[src/rtl/regfile8_pkg.sv]
// Shared register-file constants and the 3-bit register address type used by regfile8_wb
// and its decoder.
package regfile8_pkg;
  localparam int REG_ADDR_W = 3;
  localparam int NUM_REGS   = 8;

  typedef logic [REG_ADDR_W-1:0] reg_addr_t;

  localparam reg_addr_t REG_ZERO = 3'd0;
endpackage

[src/rtl/regfile8_wb_dec3to8.sv]
// 3-to-8 one-hot decoder with enable.
// The output is all-zero when the enable is low.
module dec3to8
  import regfile8_pkg::*;
(
  input  logic                en_i,
  input  reg_addr_t           addr_i,
  output logic [NUM_REGS-1:0] onehot_o
);

  // NOTE: give every always_comb output a default first, so no path can leave it unassigned and infer a latch.
  always_comb begin
    onehot_o = '0;
    if (en_i) onehot_o[addr_i] = 1'b1;
  end

endmodule

[src/rtl/regfile8_wb.sv]
// 8-entry write-back register file with two registered read ports and a pending-write scoreboard.
// Define REGFILE8_BYPASS_EN to forward same-cycle write data to the reads and to mask busy.
module regfile8_wb
  import regfile8_pkg::*;
#(
  parameter int WIDTH   = 32,
  parameter int R0_ZERO = 1
) (
  input  logic                clk,
  input  logic                rst_n,
  input  logic                wr_en,
  input  reg_addr_t           wr_addr,
  input  logic [WIDTH-1:0]    wr_data,
  input  reg_addr_t           rd_addr_a,
  output logic [WIDTH-1:0]    rd_data_a,
  input  reg_addr_t           rd_addr_b,
  output logic [WIDTH-1:0]    rd_data_b,
  input  logic                iss_en,
  input  reg_addr_t           iss_addr,
  output logic [NUM_REGS-1:0] pending,
  output logic                busy_a,
  output logic                busy_b
);

  localparam bit ZERO_R0 = (R0_ZERO != 0);
  // Registers that can hold state. With ZERO_R0 set, r0 is permanently zero and never pending.
  localparam logic [NUM_REGS-1:0] LIVE_MASK =
    ZERO_R0 ? {{(NUM_REGS-1){1'b1}}, 1'b0} : {NUM_REGS{1'b1}};

  logic [NUM_REGS-1:0] wr_vec, set_vec;
  logic [NUM_REGS-1:0] pending_q, pending_d;
  logic [WIDTH-1:0]    regs_q [NUM_REGS];
  logic [WIDTH-1:0]    rd_a_q, rd_a_d, rd_b_q, rd_b_d;

  dec3to8 u_wr_dec (
    .en_i    (wr_en),
    .addr_i  (wr_addr),
    .onehot_o(wr_vec)
  );

  dec3to8 u_iss_dec (
    .en_i    (iss_en),
    .addr_i  (iss_addr),
    .onehot_o(set_vec)
  );

  // A new issue to the same register supersedes the completing write, so the set is applied after the clear.
  assign pending_d = ((pending_q & ~wr_vec) | set_vec) & LIVE_MASK;

  always_comb begin
    rd_a_d = regs_q[rd_addr_a];
    rd_b_d = regs_q[rd_addr_b];
`ifdef REGFILE8_BYPASS_EN
    if (wr_vec[rd_addr_a]) rd_a_d = wr_data;
    if (wr_vec[rd_addr_b]) rd_b_d = wr_data;
`endif
    if (!LIVE_MASK[rd_addr_a]) rd_a_d = '0;
    if (!LIVE_MASK[rd_addr_b]) rd_b_d = '0;
  end

  // NOTE: this storage is flop-based and needs a defined reset value. Clearing it explicitly keeps it out of a RAM macro.
  always_ff @(posedge clk or negedge rst_n) begin
    if (!rst_n) begin
      for (int i = 0; i < NUM_REGS; i++) regs_q[i] <= '0;
    end else begin
      for (int i = 0; i < NUM_REGS; i++)
        if (wr_vec[i] && LIVE_MASK[i]) regs_q[i] <= wr_data;
    end
  end

  // NOTE: state uses non-blocking assignments, so the read ports sample the pre-edge register contents.
  always_ff @(posedge clk or negedge rst_n) begin
    if (!rst_n) begin
      pending_q <= '0;
      rd_a_q    <= '0;
      rd_b_q    <= '0;
    end else begin
      pending_q <= pending_d;
      rd_a_q    <= rd_a_d;
      rd_b_q    <= rd_b_d;
    end
  end

  assign pending   = pending_q;
  assign rd_data_a = rd_a_q;
  assign rd_data_b = rd_b_q;

`ifdef REGFILE8_BYPASS_EN
  assign busy_a = pending_q[rd_addr_a] & ~wr_vec[rd_addr_a];
  assign busy_b = pending_q[rd_addr_b] & ~wr_vec[rd_addr_b];
`else
  assign busy_a = pending_q[rd_addr_a];
  assign busy_b = pending_q[rd_addr_b];
`endif

endmodule

[config.mk]
export PLATFORM = asap7
export DESIGN_NAME = regfile8_wb
export DESIGN_NICKNAME = d
export VERILOG_FILES = /design/src/rtl/regfile8_pkg.sv /design/src/rtl/regfile8_wb_dec3to8.sv /design/src/rtl/regfile8_wb.sv
export SDC_FILE = /design/constraint.sdc
export NUM_CORES = 1
export LEC_CHECK = 0
export BUFFER_PORTS_ARGS = -buffer_cell BUFx2_ASAP7_75t_R
export CORE_ASPECT_RATIO = 0.8
export CORE_UTILIZATION = 35
export CORNER = BC
export CTS_CLUSTER_SIZE = 25
export DETAILED_ROUTE_END_ITERATION = 6
export GPL_TIMING_DRIVEN = 0
export HOLD_SLACK_MARGIN = 5.0
export PLACE_DENSITY_LB_ADDON = 0.25
export SLEW_MARGIN = 20
export SYNTH_ARGS = -nofsm -noshare
export SYNTH_HDL_FRONTEND = slang
export SYNTH_SLANG_ARGS = --single-unit
[constraint.sdc]
# times in ps, capacitances in fF
create_clock -name clk -period 163 [get_ports clk]
set_clock_uncertainty 5 [all_clocks]
set_input_delay 32.6 -clock clk [delete_from_list [all_inputs] [get_ports clk]]
set_output_delay 32.6 -clock clk [all_outputs]
set_load 3 [all_outputs]
==> reports/qor.yml, run 1 <==
status:
  status: "complete, but fails checks"
  violations: "setup timing"
hold_path:
  min_path_type: "in2async"
clocking:
  cts_buffers: 17
  htreeDepth: 1
  path_clk_slew_ps: 15
  clock_path_buffers: 3
  clk_latency_ps: 70
  clkSinkCount: 295
  tritoncts: "built"
  cts_root_buffer: "BUFx8"
synthesis:
  yosys.area_share.simple_pct: 16.7
  synth_compound_area_share_pct: 25.7
  synthTopCellsByArea: "DFFASRHQNx1 (48%), AO21x1 (9.5%), NAND2x1 (7.7%), OA21x2 (5.9%), OA222x2 (5.0%)"
  synthXorXnorAreaFrac_pct: 0
  synth_comb_area_leader: "compound AO/OA/AOI/OAI gates"
  netlist_area_sq_um: 231
  yosysWarnings: 1
  yosysTopAreaCellShare_pct: 48.4
  netlist_instances: 1634
  synthFlopType: "DFFASRHQNx1"
  yosysTopAreaCell: "DFFASRHQNx1"
  synthAdderAreaFrac_pct: 0
  synth_seq_cells: 295
  syn_avg_cell_area_sq_um: 0.142
  synthArstFlopShare_pct: 100
  yosysUniqueCellTypes: 24
  ys_seq_area_share_pct: 48.4
drt:
  m2_length_microns: 2620
  wl_microns: 6950
  wl_per_cell_microns: 2.88
  routed-via-count: 18363
  drcViolationCount: 0
  wl_m3_microns: 3230
  drt.antenna.violating_nets: 0
  drtIter0Drc: 540
  dr_wl_m4_microns: 885
  vias_per_cell: 7.59
  drtPass1Iterations: 4
sta:
  setup_tns_ps: -569
  drv_slew: 0
  period_minus_slack_ps: 248
  finalSetupViolCount: 73
  clock.fmax_mhz: 4030
  tightest_slew_ps: 230
  timing.final.crit_share_pct: 152
  rsz0062_at_grt: "yes"
  finalWorstSetupSlack_ps: -85.0
  relSlewSlack_pct: 28.1
  hold_violations: 0
layout:
  final_nets: 2245
  layout-drive-gt1-share_pct: 37.3
  area.growth.synth_to_final_pct: 20.5
  diodes: 0
  fin_area_sq_um: 279
  finalNonFillerCells: 2418
grt:
  grt_max_degree: 100
  grt_pass1_vias: 15851
  grt_usage_pct: 10.7
  grt_pass1_wl_microns: 9900
  overflow: 0
critical_path:
  startpoint: "pending[3]"
  slowest_stage: "DFFASRHQNx1"
  setup.worst_path.class: "reg2out"
  timing.rr.start: "regs_q[138]"
  path_cells: "NAND2x1 -> OA211x2 -> AO21x1 -> OA222x2 -> BUFx6f"
  crit_fanout: 3
  crit_required_ps: 125
  critPathArrivalTime_ps: 210
  cp_top_family: "compound AO/OA/AOI/OAI gates"
  cp-start-kind: "flop"
  r2r_slack_ps: 24
  worst_setup_path_end_kind: "output pin"
  crit_buf_inv: 1
  slowest_delay_ps: 52
placed_design:
  preCtsSetupSlack_ps: -48.4
  placedCellCount: 2258
  place_congestion: 0.597
  dpl-instance-area_sq_um: 261
  dp_hpwl_microns: 4660
  port-buffer-count: 116
floorplan:
  die-area_sq_um: 768
  core_area_sq_um: 650
  io-pin-count: 122
  num_rows: 84
  fp.dieH_microns: 25.0
  die_w_microns: 30.7
  initial_core_util_pct: 35.6
power:
  p_leak_nw: 135
  ir_worst_vdd_mv: 12.6
  p_per_area_nw_per_um2: 28800
flow_run:
  cap_violations: 0
-- worst paths after layout --
kind | to | depth (start not counted)
setup / recovery | busy_b | 5
hold reg to reg | regs_q[184] | 2
setup reg to reg | rd_data_b[10] | 3
min in group clk | regs_q[68] | 5
hold / removal | regs_q[124] | 5
max in group asynchronous | regs_q[79] | 6
-- sequential cells by signal, summed over array words and instances (netlist names) --
| register | cells |
|---|---|
| rd_data_a | 32 |
| rd_data_b | 32 |
| regs_q | 224 |
| pending | 7 |
-- worst min-delay path: cells and delay by family --
family                 cells  cell delay (ps)
buffers and inverters      5               68
-- power breakdown --
group	total (W)	internal (W)	switching (W)
clock network	0.00210	0.00111	0.000982
logic	0.00254	0.00133	0.00121
registers	0.00339	0.00299	0.000399
total	0.00803	0.00544	0.00259
-- synth_stat cells (3+ instances only) --
library cell  number
OA21x2           134
BUFx6f            14
BUFx3             48
AO21x1           250
OA222x2           66
DFFASRHQNx1      295
BUFx2             54
BUFx12f            6
AND4x1             4
INVx2              6
INVx1            208
NAND2x1          204
AND2x2           100
NOR2x1           126
AO21x2            38
OA211x2           66
AO32x1             6
AND4x2             3
-- repair_timing --
action	CTS	global route
hold endpoints to repair	297	2
pin swaps	4	0
resized for setup	82	0
setup endpoints to repair	73	73
hold buffers	128	2
setup buffers	1	0
-- layout make-up --
| type | count | area (sq um) |
|---|---|---|
| Timing Repair Buffer | 250 | 20.5 |
| Multi-Input combinational cell | 1000 | 98.3 |
| Sequential cell | 295 | 112 |
| Buffer | 123 | 12.8 |
| Clock buffer | 26 | 6.50 |
| Inverter | 214 | 9.51 |
| Tie cell | 296 | 12.9 |
| Fill cell | 3355 | 372 |
| Tap cell | 211 | 6.15 |
| Clock inverter | 3 | 0.277 |
-- stage by stage --
step           total power [W]  util (%)  hold WS, ps
3_5_place_dp           0.00579      40.1         33.9
3_3_place_gp           0.00580      40.0         34.8
5_1_grt                0.00825      42.9         7.96
4_1_cts                0.00803      42.8         5.15
2_1_floorplan          0.00528         -         10.7
6_report               0.00803      42.9         7.72
-- routing by layer --
metal  GRT usage, %  share of wire (%)  vias up
M1                -                  -     6255
M2             26.2                 38    10351
M3             21.1                 46     1560
M4             3.07                 13      189
M5             1.94                3.0        6
M6                0              0.029        2
M7                0              0.014        -
-- cells by family (layout without fill, tap and decap cells) --
| kind of cell | after synthesis | count (layout) |
|---|---|---|
| other | 2 | 296 |
| AO/OA/AOI/OAI | 561 | 561 |
| flip-flops | 295 | 295 |
| AND/OR/NAND/NOR | 439 | 439 |
| buffers and inverters | 337 | 616 |
-- cells in the final DEF (no fill, tap or decap) --
cell,count
TIEHIx1,295
OR4x1,1
TIELOx1,1
BUFx3,114
AND4x1,4
AO21x2,38
BUFx8,9
NAND2x1,200
OA211x2,66
OAI21x1,1
INVx2,10
OA222x2,66
AO21x1,250
BUFx2,226
INVx4,2
NOR2x1,126
AO32x1,6
AND2x2,100
BUFx6f,16
NAND2x2,4
BUFx12,2
BUFx16f,17
OR3x1,1
BUFx12f,12
AND4x2,3
DFFASRHQNx1,295
INVx5,1
BUFx4f,3
INVx1,204
OA21x2,134
No activity file was read; power rests on OpenSTA's default activity.
==> inputs of run 2 (changes only) <==
--- a/config.mk
+++ b/config.mk
@@ -5,12 +5,12 @@
 export SDC_FILE = /design/constraint.sdc
 export NUM_CORES = 1
 export LEC_CHECK = 0
-export BUFFER_PORTS_ARGS = -buffer_cell BUFx2_ASAP7_75t_R
 export CORE_ASPECT_RATIO = 0.8
 export CORE_UTILIZATION = 35
 export CORNER = BC
 export CTS_CLUSTER_SIZE = 25
 export DETAILED_ROUTE_END_ITERATION = 6
+export DONT_BUFFER_PORTS = 1
 export GPL_TIMING_DRIVEN = 0
 export HOLD_SLACK_MARGIN = 5.0
 export PLACE_DENSITY_LB_ADDON = 0.25
==> reports/qor.yml, run 2 (synthesis gave the netlist of run 1 again) <==
status:
  status: "complete, but fails checks"
  violations: "setup timing"
layout:
  seq_area_sq_um: 112
  area.growth.synth_to_final_pct: 19.9
  multi_input_comb_area_sq_um: 98.3
  largest_reg_flops: 224
  fillers: 3349
  diodes: 0
  top_register: "regs_q"
  finish.utilization_pct: 42.6
  final_cell_mix: "DFFASRHQNx1 (295), TIEHIx1 (295), BUFx2 (270), AO21x1 (250), NAND2x1 (200)"
  layout-drive-gt1-share_pct: 39.6
  final_nets: 2219
sta:
  rsz0062_at_grt: "yes"
  finalSetupViolCount: 18
  tightest_slew_ps: 234
  whs_ps: 5.16
  clock.fmax_mhz: 4170
  timing.final.crit_share_pct: 147
  period_minus_slack_ps: 240
  hold_violations: 0
  drv_slew: 0
  relSlewSlack_pct: 26.7
  finalWorstSetupSlack_ps: -77.0
drt:
  wl_microns: 7110
  wl_m3_microns: 3330
  drcViolationCount: 0
  highest_layer: "M7"
  drtPass1Iterations: 4
  wl_per_cell_microns: 2.97
  vias_per_cell: 7.63
  dr_wl_m4_microns: 904
  drtIter0Drc: 529
  routed-via-count: 18265
  drt.antenna.violating_nets: 0
  m2_length_microns: 2640
critical_path:
  worst_setup_path_end_kind: "output pin"
  crit_fanout: 3
  crit_buf_inv: 1
  cp-start-kind: "flop"
  crit_required_ps: 125
  slowest_delay_ps: 45
  cp_top_family: "compound AO/OA/AOI/OAI gates"
  slowest_stage: "DFFASRHQNx1"
  path_cells: "INVx2 -> OA211x2 -> AO21x1 -> OA222x2"
  setup.worst_path.class: "reg2out"
  critPathArrivalTime_ps: 202
floorplan:
  die_w_microns: 30.7
  initial_core_util_pct: 35.6
  io-pin-count: 122
  die-area_sq_um: 768
  fp.dieH_microns: 25.0
  num_rows: 84
  core_area_sq_um: 650
hold_path:
  min_path_type: "in2reg"
clocking:
  cts_buffers: 18
  clkSinkCount: 295
  htreeDepth: 1
  clock_path_buffers: 3
  path_clk_slew_ps: 16
  clk_latency_ps: 70
  cts_root_buffer: "BUFx8"
  tritoncts: "built"
flow_run:
  cap_violations: 0
power:
  ir_worst_vdd_mv: 9.54
  p_per_area_nw_per_um2: 29200
  p_leak_nw: 133
grt:
  grt_max_degree: 201
  grt_pass1_wl_microns: 10100
  overflow: 0
  grt_pass1_vias: 16077
  grt_usage_pct: 10.9
placed_design:
  place_congestion: 0.606
  port-buffer-count: 0
  dp_hpwl_microns: 4630
  preCtsSetupSlack_ps: -36.1
## run 2: cell types whose count changed in the layout (fill, tap and decap cells not counted), moves of 6 or more
cell / delta
BUFx6f: -6
INVx2: +66
INVx1: -67
BUFx3: -65
BUFx2: +44
## run 2: area by class of cell
class / count / share of cell area [%]
repair buffers: 223 / 6.21
multi-input cells: 1000 / 35.4
well taps: 211 / 2.22
clock buffers: 26 / 2.41
plain buffers: 123 / 4.61
clock inverters: 5 / 0.342
flip-flops and latches: 295 / 40.3
tie cells: 296 / 4.67
inverters: 214 / 3.79
## run 2: per-stage QoR
stage / instances / power (W) / cell area [sq um] / TNS, ps
5_1_grt: 2393 / 0.00831 / 277 / -528
3_3_place_gp: 2139 / 0.00554 / 251 / -1131
6_report: 2393 / 0.00809 / 277 / -244
4_1_cts: 2391 / 0.00808 / 277 / -360
3_5_place_dp: 2140 / 0.00559 / 252 / -1085
2_1_floorplan: 1928 / 0.00528 / 245 / -1.39
## run 2: report_power, final
part,switching (W),internal (W),leakage [nW]
combinational,0.00121,0.00127,92.4
sequential,0.000421,0.00299,34.1
clock,0.00104,0.00116,6.99
## run 2: what timing repair did
| item | in CTS | in global routing |
|---|---|---|
| hold buffers | 218 | 0 |
| pin swaps | 3 | 4 |
| setup endpoints to repair | 69 | 73 |
| hold endpoints to repair | 352 | 0 |
| setup buffers | 2 | 1 |
| cloned | 0 | 0 |
## run 2: final timing paths
check / startpoint / to / slack [ps] / depth (start not counted)
min: wr_data[3] / regs_q[3] / 5 / 4
max reg2reg: regs_q[159] / rd_data_a[31] / 17 / 4
min reg2reg: regs_q[184] / regs_q[184] / 46 / 2
max: pending[1] / busy_a / -77 / 4
max in group asynchronous: rst_n / regs_q[172] / 5 / 6
min in group asynchronous: rst_n / rd_data_a[16] / 8 / 5
## run 2: worst register-to-register path, delay by kind of cell (launching register included)
| kind | cells | stage delay (ps) |
|---|---|---|
| buffers and inverters | 1 | 14 |
| flip-flops | 1 | 52 |
| AO/OA/AOI/OAI | 2 | 46 |
| AND/OR/NAND/NOR | 1 | 15 |
## run 2: per-layer routing
layer	up-vias	global-route usage, %
M1	6204	-
M2	10374	26.3
M3	1496	21.7
M4	181	3.31
M5	6	2.05
M6	4	0.0656
M7	-	0.0147
==> inputs of run 3 (changes only) <==
--- a/config.mk
+++ b/config.mk
@@ -13,7 +13,9 @@
 export DONT_BUFFER_PORTS = 1
 export GPL_TIMING_DRIVEN = 0
 export HOLD_SLACK_MARGIN = 5.0
+export MAX_ROUTING_LAYER = M5
 export PLACE_DENSITY_LB_ADDON = 0.25
+export RECOVER_POWER = 25
 export SLEW_MARGIN = 20
 export SYNTH_ARGS = -nofsm -noshare
 export SYNTH_HDL_FRONTEND = slang
==> constraint.sdc (replaced) <==
# times in ps, capacitances in fF
create_clock -name clk -period 163 [get_ports clk]
set_clock_uncertainty 5 [all_clocks]
set_input_delay 32.6 -clock clk [delete_from_list [all_inputs] [get_ports clk]]
set_output_delay 32.6 -clock clk [all_outputs]
set_load 2 [all_outputs]
==> reports/qor.yml, run 3 (synthesis gave the netlist of run 1 again) <==
status:
  status: "complete, but fails checks"
  violations: "setup timing"
grt:
  overflow: 0
  grt_max_degree: 172
  grt_pass1_vias: 15725
  grt_usage_pct: 14.5
  grt_pass1_wl_microns: 10200
sta:
  tightest_slew_ps: 316
  whs_ps: 7.58
  period_minus_slack_ps: 239
  hold_violations: 0
  relSlewSlack_pct: 1.38
  drv_slew: 0
  rsz0062_at_grt: "yes"
  finalSetupViolCount: 117
  timing.final.crit_share_pct: 146
  clock.fmax_mhz: 4190
  finalWorstSetupSlack_ps: -75.6
drt:
  drtIter0Drc: 446
  drtPass1Iterations: 4
  wl_microns: 7280
  routed-via-count: 18339
  wl_per_cell_microns: 3.07
  drt.antenna.violating_nets: 0
  vias_per_cell: 7.72
  drcViolationCount: 0
power:
  ir_worst_vdd_mv: 9.62
  p_per_area_nw_per_um2: 28700
  p_total_w: 0.00786
  p_leak_nw: 131
floorplan:
  initial_core_util_pct: 35.6
  io-pin-count: 122
  die-area_sq_um: 768
  num_rows: 84
  fp.dieH_microns: 25.0
  die_w_microns: 30.7
  core_area_sq_um: 650
placed_design:
  dpl-instance-area_sq_um: 252
  port-buffer-count: 0
  placedCellCount: 2141
  place_congestion: 0.658
  dp_hpwl_microns: 4650
layout:
  diodes: 0
  finish.utilization_pct: 42.1
  largest_reg_flops: 224
  top_register: "regs_q"
  finalNonFillerCells: 2374
  fin_area_sq_um: 274
  final_nets: 2204
  layout-drive-gt1-share_pct: 36.3
  area.growth.synth_to_final_pct: 18.5
  fillers: 3360
  final_cell_mix: "DFFASRHQNx1 (295), TIEHIx1 (295), BUFx2 (254), AO21x1 (250), NAND2x1 (204)"
critical_path:
  crit_fanout: 3
  setup.worst_path.class: "reg2out"
  critPathArrivalTime_ps: 201
  crit_required_ps: 125
  cp-start-kind: "flop"
  worst_setup_path_end_kind: "output pin"
clocking:
  cts_buffers: 17
  clk_latency_ps: 67
  tritoncts: "built"
  clkSinkCount: 295
  path_clk_slew_ps: 17
  cts_root_buffer: "BUFx8"
  clock_path_buffers: 3
  htreeDepth: 1
hold_path:
  min_path_type: "in2reg"
flow_run:
  cap_violations: 0
run 3: what timing repair did:
action,in CTS,in global routing
setup endpoints to repair,17,95
setup buffers,1,1
endpoints found under the hold margin,363,1
cloned,0,2
hold buffers,199,1
gates resized for setup,7,8
pin swaps,4,0
run 3: through the flow:
| step | TNS (ps) | setup WS, ps |
|---|---|---|
| finish | -3558 | -75.6 |
| global route | -5576 | -79.2 |
| CTS | -246 | -74.4 |
| detailed placement | -724 | -30.5 |
| global placement | -696 | -30.7 |
| floorplan | -1.47 | -1.47 |
run 3: layout make-up:
class | count | area, sq um | area share [%]
clock buffers | 23 | 6.30 | 2.30
tie cells | 296 | 12.9 | 4.73
multi-input cells | 1000 | 98.1 | 35.8
inverters | 214 | 9.67 | 3.53
plain buffers | 123 | 12.6 | 4.59
flip-flops and latches | 295 | 112 | 40.8
clock inverters | 3 | 0.496 | 0.181
repair buffers | 209 | 15.9 | 5.82
well taps | 211 | 6.15 | 2.25
run 3: worst max-delay path: stages (launching register included):
cell and delay (ps):
DFFASRHQNx1 54, NAND2x1 8, OA211x2 26, AO21x1 16, OA222x2 28
run 3: final timing paths:
check / start / to / slack (ps) / depth (start not counted)
max: pending[3] / busy_b / -76 / 4
min: wr_data[16] / regs_q[144] / 8 / 4
max reg2reg: regs_q[128] / rd_data_a[0] / 21 / 4
min reg2reg: regs_q[172] / regs_q[172] / 45 / 2
max in group asynchronous: rst_n / regs_q[116] / -50 / 6
min in group asynchronous: rst_n / regs_q[177] / 39 / 4
run 3: report_power, final:
group          internal (W)  total, W  switching, W
logic               0.00123   0.00239       0.00116
clock network       0.00110   0.00207      0.000966
registers           0.00299   0.00339      0.000404
run 3: per-layer routing:
layer / track usage (%) / up-vias / routed length (microns)
M1: - / 6170 / -
M2: 27.9 / 10496 / 2810
M3: 21.7 / 1534 / 3360
M4: 3.50 / 139 / 977
M5: 1.32 / 0 / 135
M6: - / 0 / 0
M7: - / - / 0
